==> src/rtl/data_buffer_pkg.sv <==
// data_buffer_pkg: shared definitions for the buffer controller and the FIFO.
//   op_t          - operation code driven by the controller (NOP/WRITE/READ)
//   BUFFER_DEPTH  - number of stored bytes
//   PTR_WIDTH     - pointer width (address bits plus one wrap bit)
package data_buffer_pkg;

  localparam int BUFFER_DEPTH = 64;
  localparam int PTR_WIDTH    = 7;
  localparam int ADDR_WIDTH   = PTR_WIDTH - 1;
  localparam int DATA_WIDTH   = 8;

  // 2'b11 is unused and decodes as NOP in the FIFO.
  typedef enum logic [1:0] {
    NOP   = 2'b00,
    WRITE = 2'b01,
    READ  = 2'b10
  } op_t;

endpackage

==> src/rtl/fifo_pointer.sv <==
// fifo_pointer: PTR_WIDTH-bit wrapping counter used for the FIFO write and read
// pointers.
//   clk    - clock
//   rst    - asynchronous active-high reset, pointer -> 0
//   clr_i  - synchronous clear, wins over en_i
//   en_i   - advance pointer by one (wraps at 2**PTR_WIDTH)
//   ptr_o  - current pointer value
module fifo_pointer
  import data_buffer_pkg::*;
(
  input  logic                 clk,
  input  logic                 rst,
  input  logic                 clr_i,
  input  logic                 en_i,
  output logic [PTR_WIDTH-1:0] ptr_o
);

  logic [PTR_WIDTH-1:0] ptr_q, ptr_d;

  always_comb begin
    ptr_d = ptr_q;
    if (clr_i)     ptr_d = '0;
    else if (en_i) ptr_d = ptr_q + 1'b1;
  end

  always_ff @(posedge clk or posedge rst) begin
    if (rst) ptr_q <= '0;
    else     ptr_q <= ptr_d;
  end

  assign ptr_o = ptr_q;

endmodule

==> src/rtl/data_buffer_fifo.sv <==
// data_buffer_fifo: 64 x 8-bit first-word-fall-through FIFO with flush and
// sticky overflow/underflow flags.
//   clk, rst            - clock, asynchronous active-high reset
//   op                  - NOP/WRITE/READ (2'b11 acts as NOP)
//   write_data          - byte stored on a qualified WRITE
//   write_count_enable  - qualifies WRITE
//   read_count_enable   - qualifies READ
//   empty_buffer        - flush: clears pointers and error flags, beats op
//   read_data           - head byte, combinational, 8'h00 when empty
//   buffer_occupancy    - stored byte count 0..64
//   full, empty         - occupancy == 64 / == 0
//   overflow_err        - sticky: qualified WRITE attempted while full
//   underflow_err       - sticky: qualified READ attempted while empty
module data_buffer_fifo
  import data_buffer_pkg::*;
(
  input  logic                  clk,
  input  logic                  rst,
  input  logic [1:0]            op,
  input  logic [DATA_WIDTH-1:0] write_data,
  input  logic                  write_count_enable,
  input  logic                  read_count_enable,
  input  logic                  empty_buffer,
  output logic [DATA_WIDTH-1:0] read_data,
  output logic [PTR_WIDTH-1:0]  buffer_occupancy,
  output logic                  full,
  output logic                  empty,
  output logic                  overflow_err,
  output logic                  underflow_err
);

  op_t                  op_e;
  logic [PTR_WIDTH-1:0] wr_ptr, rd_ptr;
  logic                 wr_req, rd_req, wr_en, rd_en;
  logic                 ovf_q, ovf_d, udf_q, udf_d;
  logic [DATA_WIDTH-1:0] mem_q [BUFFER_DEPTH];

  assign op_e = op_t'(op);

  // Qualified requests; flush masks them entirely.
  assign wr_req = !empty_buffer && (op_e == WRITE) && write_count_enable;
  assign rd_req = !empty_buffer && (op_e == READ)  && read_count_enable;
  assign wr_en  = wr_req && !full;
  assign rd_en  = rd_req && !empty;

  fifo_pointer u_wr_ptr (
    .clk   (clk),
    .rst   (rst),
    .clr_i (empty_buffer),
    .en_i  (wr_en),
    .ptr_o (wr_ptr)
  );

  fifo_pointer u_rd_ptr (
    .clk   (clk),
    .rst   (rst),
    .clr_i (empty_buffer),
    .en_i  (rd_en),
    .ptr_o (rd_ptr)
  );

  // Storage is not reset; the rst term keeps a write coincident with reset
  // from landing in the array.
  always_ff @(posedge clk) begin
    if (wr_en && !rst) mem_q[wr_ptr[ADDR_WIDTH-1:0]] <= write_data;
  end

  assign buffer_occupancy = wr_ptr - rd_ptr;
  assign empty = (wr_ptr == rd_ptr);
  assign full  = (wr_ptr[ADDR_WIDTH-1:0] == rd_ptr[ADDR_WIDTH-1:0]) &&
                 (wr_ptr[PTR_WIDTH-1] != rd_ptr[PTR_WIDTH-1]);

  // Gating on empty hides uninitialised array contents.
  assign read_data = empty ? '0 : mem_q[rd_ptr[ADDR_WIDTH-1:0]];

  always_comb begin
    ovf_d = ovf_q;
    udf_d = udf_q;
    if (empty_buffer) begin
      ovf_d = 1'b0;
      udf_d = 1'b0;
    end else begin
      if (wr_req && full)  ovf_d = 1'b1;
      if (rd_req && empty) udf_d = 1'b1;
    end
  end

  always_ff @(posedge clk or posedge rst) begin
    if (rst) begin
      ovf_q <= 1'b0;
      udf_q <= 1'b0;
    end else begin
      ovf_q <= ovf_d;
      udf_q <= udf_d;
    end
  end

  assign overflow_err  = ovf_q;
  assign underflow_err = udf_q;

endmodule

==> config.mk <==
export PLATFORM = ihp-sg13g2
export DESIGN_NAME = data_buffer_fifo
export DESIGN_NICKNAME = d
export VERILOG_FILES = /design/src/rtl/data_buffer_pkg.sv /design/src/rtl/fifo_pointer.sv /design/src/rtl/data_buffer_fifo.sv
export SDC_FILE = /design/constraint.sdc
export NUM_CORES = 1
export LEC_CHECK = 0
export BUFFER_PORTS_ARGS = -buffer_cell sg13g2_buf_2
export CAP_MARGIN = 15
export CORE_MARGIN = 24
export CORE_UTILIZATION = 56
export DETAILED_ROUTE_END_ITERATION = 10
export PLACE_DENSITY_LB_ADDON = 0.2
export SLEW_MARGIN = 5
export SYNTH_ARGS = -nofsm -noshare
export SYNTH_HDL_FRONTEND = slang
export SYNTH_SLANG_ARGS = --single-unit
==> constraint.sdc <==
create_clock -name clk -period 1.4 [get_ports clk]
set_input_delay 0.21 -clock clk [delete_from_list [all_inputs] [get_ports clk]]
set_output_delay 0.21 -clock clk [all_outputs]
set_load 0.1 [all_outputs]
==> results of run 1 <==
## cell families (layout without fill, tap and decap cells)
logic type                Yosys count  after routing  synth area share (%)
xor gates and xnor gates           25             25                0.7753
buffers and inverters             234            668                 5.989
AOI/OAI and AO/OA                  83             83                 1.840
other                               1            512               0.01551
and+or+nand+nor                   234            234                 4.411
muxes                             676            676                 31.71
DFF                               528            528                 55.26
## registers in the layout (all words and copies together), names as in the netlist
name / cells
u_rd_ptr.ptr_o: 7
u_wr_ptr.ptr_o: 7
underflow_err: 1
mem_q: 512
overflow_err: 1
## synth_stat cells (all sizes together) (2+ instances only)
cell type and n:
a21o 6, a21oi 20, a221oi 12, a22oi 12
and2 17, and4 2, buf 216, dfrbpq 528
inv 18, mux2 547, mux4 129, nand2 32
nand2b 7, nand3 66, nand4 4, nor2 49
nor2b 9, nor3 29, nor4 12, o21ai 33
or4 3, xnor2 18, xor2 7
## stage by stage
stage	TNS [ps]	hold WS [ps]
2_1_floorplan	-411070	297.8
3_3_place_gp	-106650	269.7
3_5_place_dp	-130970	281.4
4_1_cts	-169250	75.50
5_1_grt	-248460	90.74
6_report	-204550	126.7
## routing by layer
metal | up-vias | share of wire, %
Metal1 | 8434 | -
Metal4 | 8 | 3.9
Metal5 | - | 0.047
Metal3 | 510 | 44
Metal2 | 8268 | 52
## timing repair
| item | CTS | global route |
|---|---|---|
| pin swaps | 27 | 25 |
| endpoints found under the setup margin | 543 | 544 |
| hold buffers | 0 | 0 |
| gates cloned | 0 | 0 |
| gates resized for setup | 59 | 86 |
| setup buffers | 22 | 40 |
## layout make-up
| cell class | count | area [um^2] |
|---|---|---|
| fillers | 3004 | 21090 |
| clock buffers | 97 | 4400 |
| inverters | 18 | 107.1 |
| multi-input cells | 1018 | 18350 |
| repair buffers | 553 | 8381 |
| tie cells | 512 | 3716 |
| flip-flops and latches | 528 | 25870 |
## power by group
part	internal (mW)	switching (mW)	total (mW)
clock	10.0	4.81	14.9
combinational	0.347	0.584	0.931
sequential	20.5	0.0271	20.6
## path summary, 6_finish.rpt
| path | endpoint | slack [ps] |
|---|---|---|
| max | read_data[0] | -750 |
| min | overflow_err | 130 |
| max reg2reg | mem_q[19][3] | -450 |
| min reg2reg | overflow_err | 280 |
| max in group asynchronous | u_rd_ptr.ptr_o[0] | 890 |
| min in group asynchronous | u_wr_ptr.ptr_o[4] | 180 |
## worst min-delay path, stage by stage
cell	delay, ps
sg13g2_buf_2	70
sg13g2_inv_1	50
sg13g2_nand2_1	40
sg13g2_o21ai_1	40
==> run_summary.xml, run 1 <==
<?xml version="1.0" encoding="UTF-8"?>
<metrics>
  <group name="die">
    <metric name="pin_count" unit="">34</metric>
    <metric name="floorplan.die_area" unit="um^2">113600</metric>
    <metric name="die_height" unit="um">337.1</metric>
    <metric name="placementRows" unit="">75</metric>
    <metric name="initial_utilization" unit="%">57.14</metric>
    <metric name="die_x" unit="um">337.1</metric>
    <metric name="well_tap_cell_count" unit="">0</metric>
    <metric name="core_area" unit="um^2">81920</metric>
  </group>
  <group name="job">
    <metric name="max_cap_viol_count" unit="">0</metric>
  </group>
  <group name="sta">
    <metric name="timing.final.crit_period" unit="ps">2154</metric>
    <metric name="slew_viols_final" unit="">0</metric>
    <metric name="tightest_slew" unit="ps">267.9</metric>
    <metric name="fin_worst_skew" unit="ps">9.864</metric>
    <metric name="pins_over_their_fanout_limit" unit="">1</metric>
    <metric name="slew_headroom" unit="%">89.31</metric>
    <metric name="fmax" unit="MHz">464.3</metric>
    <metric name="final_hold_viol_count" unit="">0</metric>
    <metric name="grt_setup_unrepaired" unit="">yes</metric>
    <metric name="post-route-period-util" unit="%">153.8</metric>
    <metric name="timing.final.ws_setup" unit="ps">-753.7</metric>
    <metric name="setup_violations" unit="">544</metric>
  </group>
  <group name="detailed_routing">
    <metric name="route.metal4.wl" unit="um">3962</metric>
    <metric name="drc" unit="">0</metric>
    <metric name="wl_metal2" unit="um">52400</metric>
    <metric name="metal3WireLength" unit="um">45080</metric>
    <metric name="final_antenna_net_count" unit="">0</metric>
    <metric name="dr.pass1.iters" unit="">5</metric>
    <metric name="totalWireLength" unit="um">101500</metric>
    <metric name="wl_per_cell" unit="um">37.23</metric>
    <metric name="detailroute.via_count" unit="">17220</metric>
    <metric name="dr_vias_cell" unit="">6.317</metric>
    <metric name="initialDrtViolationCount" unit="">1105</metric>
  </group>
  <group name="placed_design">
    <metric name="place_area" unit="um^2">54760</metric>
    <metric name="detailed_place_hpwl" unit="um">72960</metric>
    <metric name="post_placement_setup_slack" unit="ps">-575.5</metric>
    <metric name="portBuffers" unit="">33</metric>
    <metric name="placed_cells_incl_taps" unit="">2572</metric>
    <metric name="routabilityCongestion" unit="">0.5231</metric>
  </group>
  <group name="yosys">
    <metric name="synthDominantAreaCellType" unit="">sg13g2_dfrbpq_1</metric>
    <metric name="post_synth_inst_count" unit="">1781</metric>
    <metric name="synth_cell_type_count" unit="">34</metric>
    <metric name="post_synth_main_area_contributors" unit="">sg13g2_dfrbpq_1 (55%), sg13g2_mux2_1 (21%), sg13g2_mux4_1 (11%)</metric>
    <metric name="mapped_cell_area" unit="um^2">46810</metric>
    <metric name="synth_ff_type" unit="">sg13g2_dfrbpq_1</metric>
    <metric name="synth_top_cell_area_share" unit="%">55.26</metric>
    <metric name="postSynthRegisterBits" unit="">528</metric>
    <metric name="synth-seq-area-share" unit="%">55.26</metric>
    <metric name="yosysWarningCount" unit="">1</metric>
    <metric name="postSynthAreaPerCell" unit="um^2">26.28</metric>
  </group>
  <group name="critical_path">
    <metric name="crit_path_cell_trace" unit="">buf_8, buf_16, buf_4, mux4_1, mux4_1, mux2_2, nor2_2, nor4_2, buf_2, buf_16</metric>
    <metric name="worst_r2r_startpoint" unit="">u_rd_ptr.ptr_o[0]</metric>
    <metric name="timing.critical_path.required" unit="ps">1190</metric>
    <metric name="path_depth" unit="">10</metric>
    <metric name="critical-path-max-stage-delay" unit="ps">300</metric>
    <metric name="cp_top_family" unit="">multiplexers</metric>
    <metric name="setup.worst_path.end_class" unit="">output port</metric>
    <metric name="endpoint_arrival_time_on_the_critical_path" unit="ps">1940</metric>
    <metric name="startpoint_type" unit="">register</metric>
    <metric name="critical_path_peak_fanout" unit="">8</metric>
    <metric name="timing.critical_path.slowest_stage_cell" unit="">sg13g2_mux4_1</metric>
    <metric name="cp.buffers_inverters" unit="">5</metric>
    <metric name="ff2ff_path_depth" unit="">14</metric>
    <metric name="worst_setup_path_startpoint" unit="">u_rd_ptr.ptr_o[0]</metric>
    <metric name="path_class" unit="">register to output port</metric>
  </group>
  <group name="global_route">
    <metric name="top_usage_layer" unit="">Metal2</metric>
    <metric name="grt_overflow" unit="">0</metric>
    <metric name="use_metal3" unit="%">18.59</metric>
    <metric name="grt_use_total" unit="%">11.42</metric>
    <metric name="grt.metal4_usage" unit="%">0.1798</metric>
    <metric name="first_pass_grt_wire_length" unit="um">146000</metric>
    <metric name="global_route.usage.metal2" unit="%">27.82</metric>
    <metric name="grt_pass1_vias" unit="">18001</metric>
    <metric name="grt_start_max_net_pins" unit="">17</metric>
    <metric name="antenna_found_initial" unit="">0</metric>
  </group>
  <group name="finish">
    <metric name="final_cell_count_no_fill" unit="">2726</metric>
    <metric name="antenna_cells" unit="">0</metric>
    <metric name="postLayoutCoreUtil" unit="%">74.26</metric>
    <metric name="most_common_cell_after_layout_fill_and_taps_aside" unit="">sg13g2_mux2_1</metric>
    <metric name="design.final.nets" unit="">2729</metric>
    <metric name="leading_cell_types_in_the_layout_fill_and_taps_excluded" unit="">sg13g2_mux2_1 (545), sg13g2_dfrbpq_1 (524), sg13g2_tiehi (512)</metric>
    <metric name="area_growth_syn_to_layout" unit="%">29.96</metric>
    <metric name="layout-drive-gt1-share" unit="%">16.25</metric>
    <metric name="postLayoutCellArea" unit="um^2">60830</metric>
  </group>
  <group name="cts">
    <metric name="clock-sinks" unit="">528</metric>
    <metric name="total_cts_buffers" unit="">83</metric>
    <metric name="worst_skew_pair.late_latency" unit="ps">330</metric>
    <metric name="clkTransAtPathRegs" unit="ps">20</metric>
    <metric name="cts_root_buffer" unit="">sg13g2_buf_16</metric>
    <metric name="number_of_levels_the_h_tree_was_split_into" unit="">4</metric>
    <metric name="clk_path_buf_depth" unit="">3</metric>
    <metric name="clock_tree_from_tritoncts" unit="">done</metric>
  </group>
  <group name="pwr">
    <metric name="maximum_vdd_drop" unit="mV">15.42</metric>
    <metric name="power.density" unit="nW/um^2">597.7</metric>
    <metric name="power_leakage" unit="nW">1899</metric>
    <metric name="power.total" unit="mW">36.36</metric>
  </group>
  <group name="outcome">
    <metric name="violations" unit="">fanout limit, setup timing</metric>
    <metric name="result_of_the_run" unit="">finished, violations left</metric>
  </group>
  <group name="min_path">
    <metric name="worst_hold_path_type" unit="">input pin to register</metric>
    <metric name="holdPathStages" unit="">4</metric>
    <metric name="worst_hold_startpoint" unit="">empty_buffer</metric>
  </group>
</metrics>
(Power assumes the default switching activity.)
==> run 2: changes to the inputs <==
CORE_ASPECT_RATIO = 0.75   (was not set)
PLACE_DENSITY = 0.78   (was not set)
PLACE_DENSITY_LB_ADDON = not set   (was 0.2)
==> run_summary.xml, run 2 (synthesis results as in run 1) <==
<?xml version="1.0" encoding="UTF-8"?>
<metrics>
  <group name="die">
    <metric name="initial_utilization" unit="%">57.10</metric>
    <metric name="placementRows" unit="">65</metric>
    <metric name="well_tap_cell_count" unit="">0</metric>
    <metric name="pin_count" unit="">34</metric>
    <metric name="die_x" unit="um">381.8</metric>
    <metric name="floorplan.die_area" unit="um^2">113900</metric>
    <metric name="die_height" unit="um">298.4</metric>
    <metric name="core_area" unit="um^2">81970</metric>
  </group>
  <group name="min_path">
    <metric name="worst_hold_startpoint" unit="">write_data[2]</metric>
    <metric name="worst_hold_path.endpoint" unit="">mem_q[20][2]</metric>
    <metric name="holdPathStages" unit="">2</metric>
    <metric name="worst_hold_path_type" unit="">input pin to register</metric>
  </group>
  <group name="placed_design">
    <metric name="detailed_place_hpwl" unit="um">72320</metric>
    <metric name="placed_cells_incl_taps" unit="">2585</metric>
    <metric name="routabilityCongestion" unit="">0.5703</metric>
    <metric name="portBuffers" unit="">33</metric>
    <metric name="place_area" unit="um^2">54110</metric>
    <metric name="post_placement_setup_slack" unit="ps">-561.2</metric>
  </group>
  <group name="cts">
    <metric name="worst_skew_pair.late_latency" unit="ps">330</metric>
    <metric name="clkTransAtPathRegs" unit="ps">30</metric>
    <metric name="clk_path_buf_depth" unit="">3</metric>
    <metric name="cts_root_buffer" unit="">sg13g2_buf_16</metric>
    <metric name="number_of_levels_the_h_tree_was_split_into" unit="">4</metric>
    <metric name="clock_tree_from_tritoncts" unit="">done</metric>
    <metric name="total_cts_buffers" unit="">83</metric>
    <metric name="clock-sinks" unit="">528</metric>
  </group>
  <group name="global_route">
    <metric name="grt_overflow" unit="">0</metric>
    <metric name="grt_pass1_vias" unit="">18008</metric>
    <metric name="grt_use_total" unit="%">11.17</metric>
    <metric name="first_pass_grt_wire_length" unit="um">146300</metric>
    <metric name="grt_start_max_net_pins" unit="">17</metric>
    <metric name="antenna_found_initial" unit="">0</metric>
  </group>
  <group name="sta">
    <metric name="timing.final.crit_period" unit="ps">2095</metric>
    <metric name="slew_viols_final" unit="">0</metric>
    <metric name="pins_over_their_fanout_limit" unit="">1</metric>
    <metric name="setup_violations" unit="">541</metric>
    <metric name="grt_setup_unrepaired" unit="">yes</metric>
    <metric name="fmax" unit="MHz">477.3</metric>
    <metric name="tightest_slew" unit="ps">310.7</metric>
    <metric name="post-route-period-util" unit="%">149.6</metric>
    <metric name="timing.final.ws_setup" unit="ps">-695.0</metric>
    <metric name="fin_worst_skew" unit="ps">6.496</metric>
    <metric name="final_hold_viol_count" unit="">0</metric>
    <metric name="fin_tns_setup" unit="ps">-194810</metric>
    <metric name="slew_headroom" unit="%">87.61</metric>
    <metric name="holdWs" unit="ps">131.4</metric>
  </group>
  <group name="detailed_routing">
    <metric name="drc" unit="">0</metric>
    <metric name="totalWireLength" unit="um">100500</metric>
    <metric name="dr.pass1.iters" unit="">5</metric>
    <metric name="final_antenna_net_count" unit="">0</metric>
    <metric name="detailroute.via_count" unit="">16891</metric>
    <metric name="dr_vias_cell" unit="">6.237</metric>
    <metric name="initialDrtViolationCount" unit="">946</metric>
    <metric name="wl_per_cell" unit="um">37.11</metric>
  </group>
  <group name="finish">
    <metric name="design.final.nets" unit="">2711</metric>
    <metric name="antenna_cells" unit="">0</metric>
    <metric name="layout-drive-gt1-share" unit="%">15.88</metric>
    <metric name="fillerInstances" unit="">3057</metric>
    <metric name="most_common_cell_after_layout_fill_and_taps_aside" unit="">sg13g2_mux2_1</metric>
    <metric name="final_cell_count_no_fill" unit="">2708</metric>
    <metric name="leading_cell_types_in_the_layout_fill_and_taps_excluded" unit="">sg13g2_mux2_1 (542), sg13g2_dfrbpq_1 (524), sg13g2_tiehi (512)</metric>
    <metric name="largest_reg_flops" unit="">512</metric>
    <metric name="postLayoutCellArea" unit="um^2">59750</metric>
    <metric name="final-seq-area" unit="um^2">25870</metric>
    <metric name="multi_input_comb_area" unit="um^2">18350</metric>
    <metric name="area_growth_syn_to_layout" unit="%">27.65</metric>
  </group>
  <group name="critical_path">
    <metric name="worst_r2r_startpoint" unit="">u_rd_ptr.ptr_o[1]</metric>
    <metric name="timing.critical_path.required" unit="ps">1190</metric>
    <metric name="critical_path_peak_fanout" unit="">6</metric>
    <metric name="ff2ff_path_depth" unit="">13</metric>
    <metric name="path_class" unit="">register to output port</metric>
    <metric name="endpoint_arrival_time_on_the_critical_path" unit="ps">1880</metric>
    <metric name="setup.worst_path.end_class" unit="">output port</metric>
    <metric name="r2r_setup_slack" unit="ps">-440</metric>
    <metric name="r2r-end" unit="">mem_q[32][0]</metric>
    <metric name="startpoint_type" unit="">register</metric>
  </group>
  <group name="pwr">
    <metric name="power_leakage" unit="nW">1939</metric>
    <metric name="power.density" unit="nW/um^2">607.9</metric>
    <metric name="maximum_vdd_drop" unit="mV">9.370</metric>
  </group>
  <group name="outcome">
    <metric name="result_of_the_run" unit="">finished, violations left</metric>
    <metric name="violations" unit="">fanout limit, setup timing</metric>
  </group>
  <group name="job">
    <metric name="max_cap_viol_count" unit="">0</metric>
  </group>
</metrics>
## run 2: metrics by stage
step / power (mW) / utilization, %
finish: 36.32 / 72.89
global route: 36.90 / 72.89
CTS: 36.23 / 72.27
detailed placement: 21.55 / 66.01
global placement: 21.53 / 66.01
floorplan: 21.27 / -
## run 2: metal layers
metal | track usage [%] | part of all wire (%) | routed length (um) | vias up
Metal5 | 0 | 0.054 | 54 | -
Metal4 | 0.4612 | 3.9 | 3886 | 6
Metal3 | 18.89 | 46 | 45990 | 476
Metal2 | 26.04 | 50 | 50560 | 8021
Metal1 | - | - | - | 8388
## run 2: area by class of cell
type | instances | area share (%)
flip-flops and latches | 528 | 43.31
multi-input cells | 1018 | 30.72
repair buffers | 535 | 12.21
clock buffers | 97 | 7.364
tie cells | 512 | 6.219
inverters | 18 | 0.1852
## run 2: report_power, final
group / internal [mW] / switching (mW)
combinational: 0.328 / 0.560
sequential: 20.5 / 0.0288
clock: 10.0 / 4.81
## run 2: worst max-delay path by stage
stage | from | endpoint | slack (ps) | cells after the start
finish | u_rd_ptr.ptr_o[1] | read_data[3] | -690 | 12
global route | u_rd_ptr.ptr_o[1] | read_data[3] | -830 | 12
CTS | u_rd_ptr.ptr_o[1] | read_data[3] | -760 | 12
detailed placement | u_rd_ptr.ptr_o[1] | read_data[3] | -560 | 12
global placement | u_rd_ptr.ptr_o[1] | read_data[3] | -620 | 12
floorplan | u_wr_ptr.ptr_o[0] | read_data[1] | -1220 | 9
## run 2: worst max-delay path, stage by stage (launching register included)
cell and delay [ps]:
sg13g2_dfrbpq_2 190, sg13g2_buf_8 90, sg13g2_buf_16 80, sg13g2_buf_8 60, sg13g2_mux4_1 260, sg13g2_and2_1 100, sg13g2_a21oi_2 80, sg13g2_nor3_2 50
sg13g2_nor4_2 200, sg13g2_buf_2 130, sg13g2_o21ai_1 100, sg13g2_buf_4 110, sg13g2_buf_16 90
## run 2: repair_timing
item | 4_1_cts | 5_1_grt
endpoints found under the setup margin | 542 | 543
setup buffers | 18 | 12
resized for setup | 87 | 52
hold buffers | 0 | 0
pin swaps | 32 | 26
==> run 3: changes to the inputs <==
SETUP_SLACK_MARGIN = 0.02   (was not set)
==> run_summary.xml, run 3 (synthesis results as in run 1) <==
<?xml version="1.0" encoding="UTF-8"?>
<metrics>
  <group name="critical_path">
    <metric name="endpoint_arrival_time_on_the_critical_path" unit="ps">1880</metric>
    <metric name="startpoint_type" unit="">register</metric>
    <metric name="timing.critical_path.slowest_stage_cell" unit="">sg13g2_dfrbpq_2</metric>
    <metric name="timing.critical_path.required" unit="ps">1190</metric>
    <metric name="crit_path_cell_trace" unit="">buf_16, buf_16, buf_2, nor2b_2, buf_8, buf_1, buf_1, nand2_1, o21ai_1, a21oi_2, a22oi_1, a21oi_2, buf_8, buf_16</metric>
    <metric name="setup.worst_path.end_class" unit="">output port</metric>
    <metric name="worst_setup_path_startpoint" unit="">u_rd_ptr.ptr_o[0]</metric>
    <metric name="cp.buffers_inverters" unit="">8</metric>
    <metric name="cp_top_family" unit="">buffers and inverters</metric>
    <metric name="critical_path_peak_fanout" unit="">8</metric>
    <metric name="cp_most_frequent_cell" unit="">sg13g2_buf_16</metric>
    <metric name="critical-path-max-stage-delay" unit="ps">230</metric>
    <metric name="worst_r2r_startpoint" unit="">u_rd_ptr.ptr_o[0]</metric>
    <metric name="path_class" unit="">register to output port</metric>
  </group>
  <group name="die">
    <metric name="core_area" unit="um^2">81970</metric>
    <metric name="die_x" unit="um">381.8</metric>
    <metric name="placementRows" unit="">65</metric>
    <metric name="floorplan.die_area" unit="um^2">113900</metric>
    <metric name="die_height" unit="um">298.4</metric>
    <metric name="pin_count" unit="">34</metric>
    <metric name="initial_utilization" unit="%">57.10</metric>
    <metric name="well_tap_cell_count" unit="">0</metric>
  </group>
  <group name="detailed_routing">
    <metric name="dr.pass1.iters" unit="">5</metric>
    <metric name="totalWireLength" unit="um">102100</metric>
    <metric name="wl_metal2" unit="um">51060</metric>
    <metric name="final_antenna_net_count" unit="">0</metric>
    <metric name="route.metal4.wl" unit="um">4259</metric>
    <metric name="dr_vias_cell" unit="">6.274</metric>
    <metric name="drc" unit="">0</metric>
    <metric name="initialDrtViolationCount" unit="">1282</metric>
    <metric name="metal3WireLength" unit="um">46810</metric>
    <metric name="wl_per_cell" unit="um">37.97</metric>
    <metric name="detailroute.via_count" unit="">16876</metric>
  </group>
  <group name="cts">
    <metric name="cts_root_buffer" unit="">sg13g2_buf_16</metric>
    <metric name="clock_tree_from_tritoncts" unit="">done</metric>
    <metric name="number_of_levels_the_h_tree_was_split_into" unit="">4</metric>
    <metric name="clkTransAtPathRegs" unit="ps">30</metric>
    <metric name="total_cts_buffers" unit="">83</metric>
    <metric name="worst_skew_pair.late_latency" unit="ps">340</metric>
    <metric name="clk_path_buf_depth" unit="">3</metric>
    <metric name="cts_hold_buffers" unit="">0</metric>
    <metric name="clock-sinks" unit="">528</metric>
  </group>
  <group name="placed_design">
    <metric name="detailed_place_hpwl" unit="um">72540</metric>
    <metric name="portBuffers" unit="">33</metric>
    <metric name="routabilityCongestion" unit="">0.4799</metric>
    <metric name="place_area" unit="um^2">54440</metric>
    <metric name="post_placement_setup_slack" unit="ps">-595.2</metric>
    <metric name="placed_cells_incl_taps" unit="">2555</metric>
  </group>
  <group name="finish">
    <metric name="postLayoutCoreUtil" unit="%">73.98</metric>
    <metric name="layout-drive-gt1-share" unit="%">17.10</metric>
    <metric name="leading_cell_types_in_the_layout_fill_and_taps_excluded" unit="">sg13g2_mux2_1 (540), sg13g2_dfrbpq_1 (523), sg13g2_tiehi (512)</metric>
    <metric name="largest_reg_flops" unit="">512</metric>
    <metric name="postLayoutCellArea" unit="um^2">60640</metric>
    <metric name="antenna_cells" unit="">0</metric>
    <metric name="fillerInstances" unit="">2951</metric>
    <metric name="final_cell_count_no_fill" unit="">2690</metric>
    <metric name="most_common_cell_after_layout_fill_and_taps_aside" unit="">sg13g2_mux2_1</metric>
    <metric name="design.final.nets" unit="">2693</metric>
    <metric name="area_growth_syn_to_layout" unit="%">29.56</metric>
  </group>
  <group name="sta">
    <metric name="post-route-period-util" unit="%">149.6</metric>
    <metric name="timing.final.ws_setup" unit="ps">-694.2</metric>
    <metric name="slew_viols_final" unit="">0</metric>
    <metric name="setup_violations" unit="">543</metric>
    <metric name="tightest_slew" unit="ps">279.2</metric>
    <metric name="holdWs" unit="ps">98.47</metric>
    <metric name="fmax" unit="MHz">477.5</metric>
    <metric name="pins_over_their_fanout_limit" unit="">1</metric>
    <metric name="fin_tns_setup" unit="ps">-194430</metric>
    <metric name="timing.final.crit_period" unit="ps">2094</metric>
    <metric name="final_hold_viol_count" unit="">0</metric>
    <metric name="slew_headroom" unit="%">88.86</metric>
    <metric name="grt_setup_unrepaired" unit="">yes</metric>
    <metric name="fin_worst_skew" unit="ps">19.12</metric>
  </group>
  <group name="min_path">
    <metric name="worst_hold_path_type" unit="">input pin to register</metric>
    <metric name="worst_hold_startpoint" unit="">empty_buffer</metric>
  </group>
  <group name="global_route">
    <metric name="grt_use_total" unit="%">11.23</metric>
    <metric name="grt_start_max_net_pins" unit="">17</metric>
    <metric name="grt_pass1_vias" unit="">18094</metric>
    <metric name="antenna_found_initial" unit="">0</metric>
    <metric name="grt_overflow" unit="">0</metric>
    <metric name="first_pass_grt_wire_length" unit="um">146800</metric>
  </group>
  <group name="pwr">
    <metric name="maximum_vdd_drop" unit="mV">22.06</metric>
    <metric name="power_leakage" unit="nW">1924</metric>
    <metric name="power.density" unit="nW/um^2">599.8</metric>
    <metric name="power.total" unit="mW">36.37</metric>
  </group>
  <group name="job">
    <metric name="max_cap_viol_count" unit="">0</metric>
  </group>
  <group name="outcome">
    <metric name="violations" unit="">fanout limit, setup timing</metric>
    <metric name="result_of_the_run" unit="">finished, violations left</metric>
  </group>
</metrics>
==> run 3: routing by layer <==
| metal | track usage (%) | share of wire, % | vias to the layer above |
|---|---|---|---|
| Metal1 | - | - | 8347 |
| Metal2 | 25.99 | 50 | 8038 |
| Metal3 | 18.97 | 46 | 483 |
| Metal4 | 0.7157 | 4.2 | 8 |
| Metal5 | 0 | 0.014 | - |
==> run 3: worst min-delay path, cell delays in order <==
cell           delay, ps
sg13g2_buf_2          60
sg13g2_buf_1          90
sg13g2_nor2_1         40
==> run 3: where the power goes <==
part / total, mW / internal [mW] / switching [mW]
clock network: 14.8 / 10.0 / 4.80
registers: 20.6 / 20.5 / 0.0320
logic: 0.952 / 0.368 / 0.583
total: 36.4 / 31.0 / 5.41
==> run 3: repair_timing <==
| item | 4_1_cts | 5_1_grt |
|---|---|---|
| setup endpoints to repair | 542 | 545 |
| pin swaps | 35 | 42 |
| gates resized for setup | 88 | 96 |
| setup buffers | 22 | 23 |
==> run 3: final timing paths <==
kind                                           to  slack [ps]  cells past startpoint
worst min-delay path                underflow_err         100                      3
min in group asynchronous       u_wr_ptr.ptr_o[6]         180                      2
worst max-delay path                 read_data[4]        -690                     14
worst min register to register      underflow_err         310                      2
worst max register to register       mem_q[15][0]        -460                     13
max in group asynchronous       u_rd_ptr.ptr_o[2]         870                      3
==> run 3: layout make-up <==
cell class	instances	area (um^2)	area share, %
sequential	528	25880	42.67
tie	512	3716	6.128
timing repair buffer	517	8083	13.33
clock buffer	97	4400	7.256
multi-input combinational	1018	18460	30.44
inverter	18	110.7	0.1825
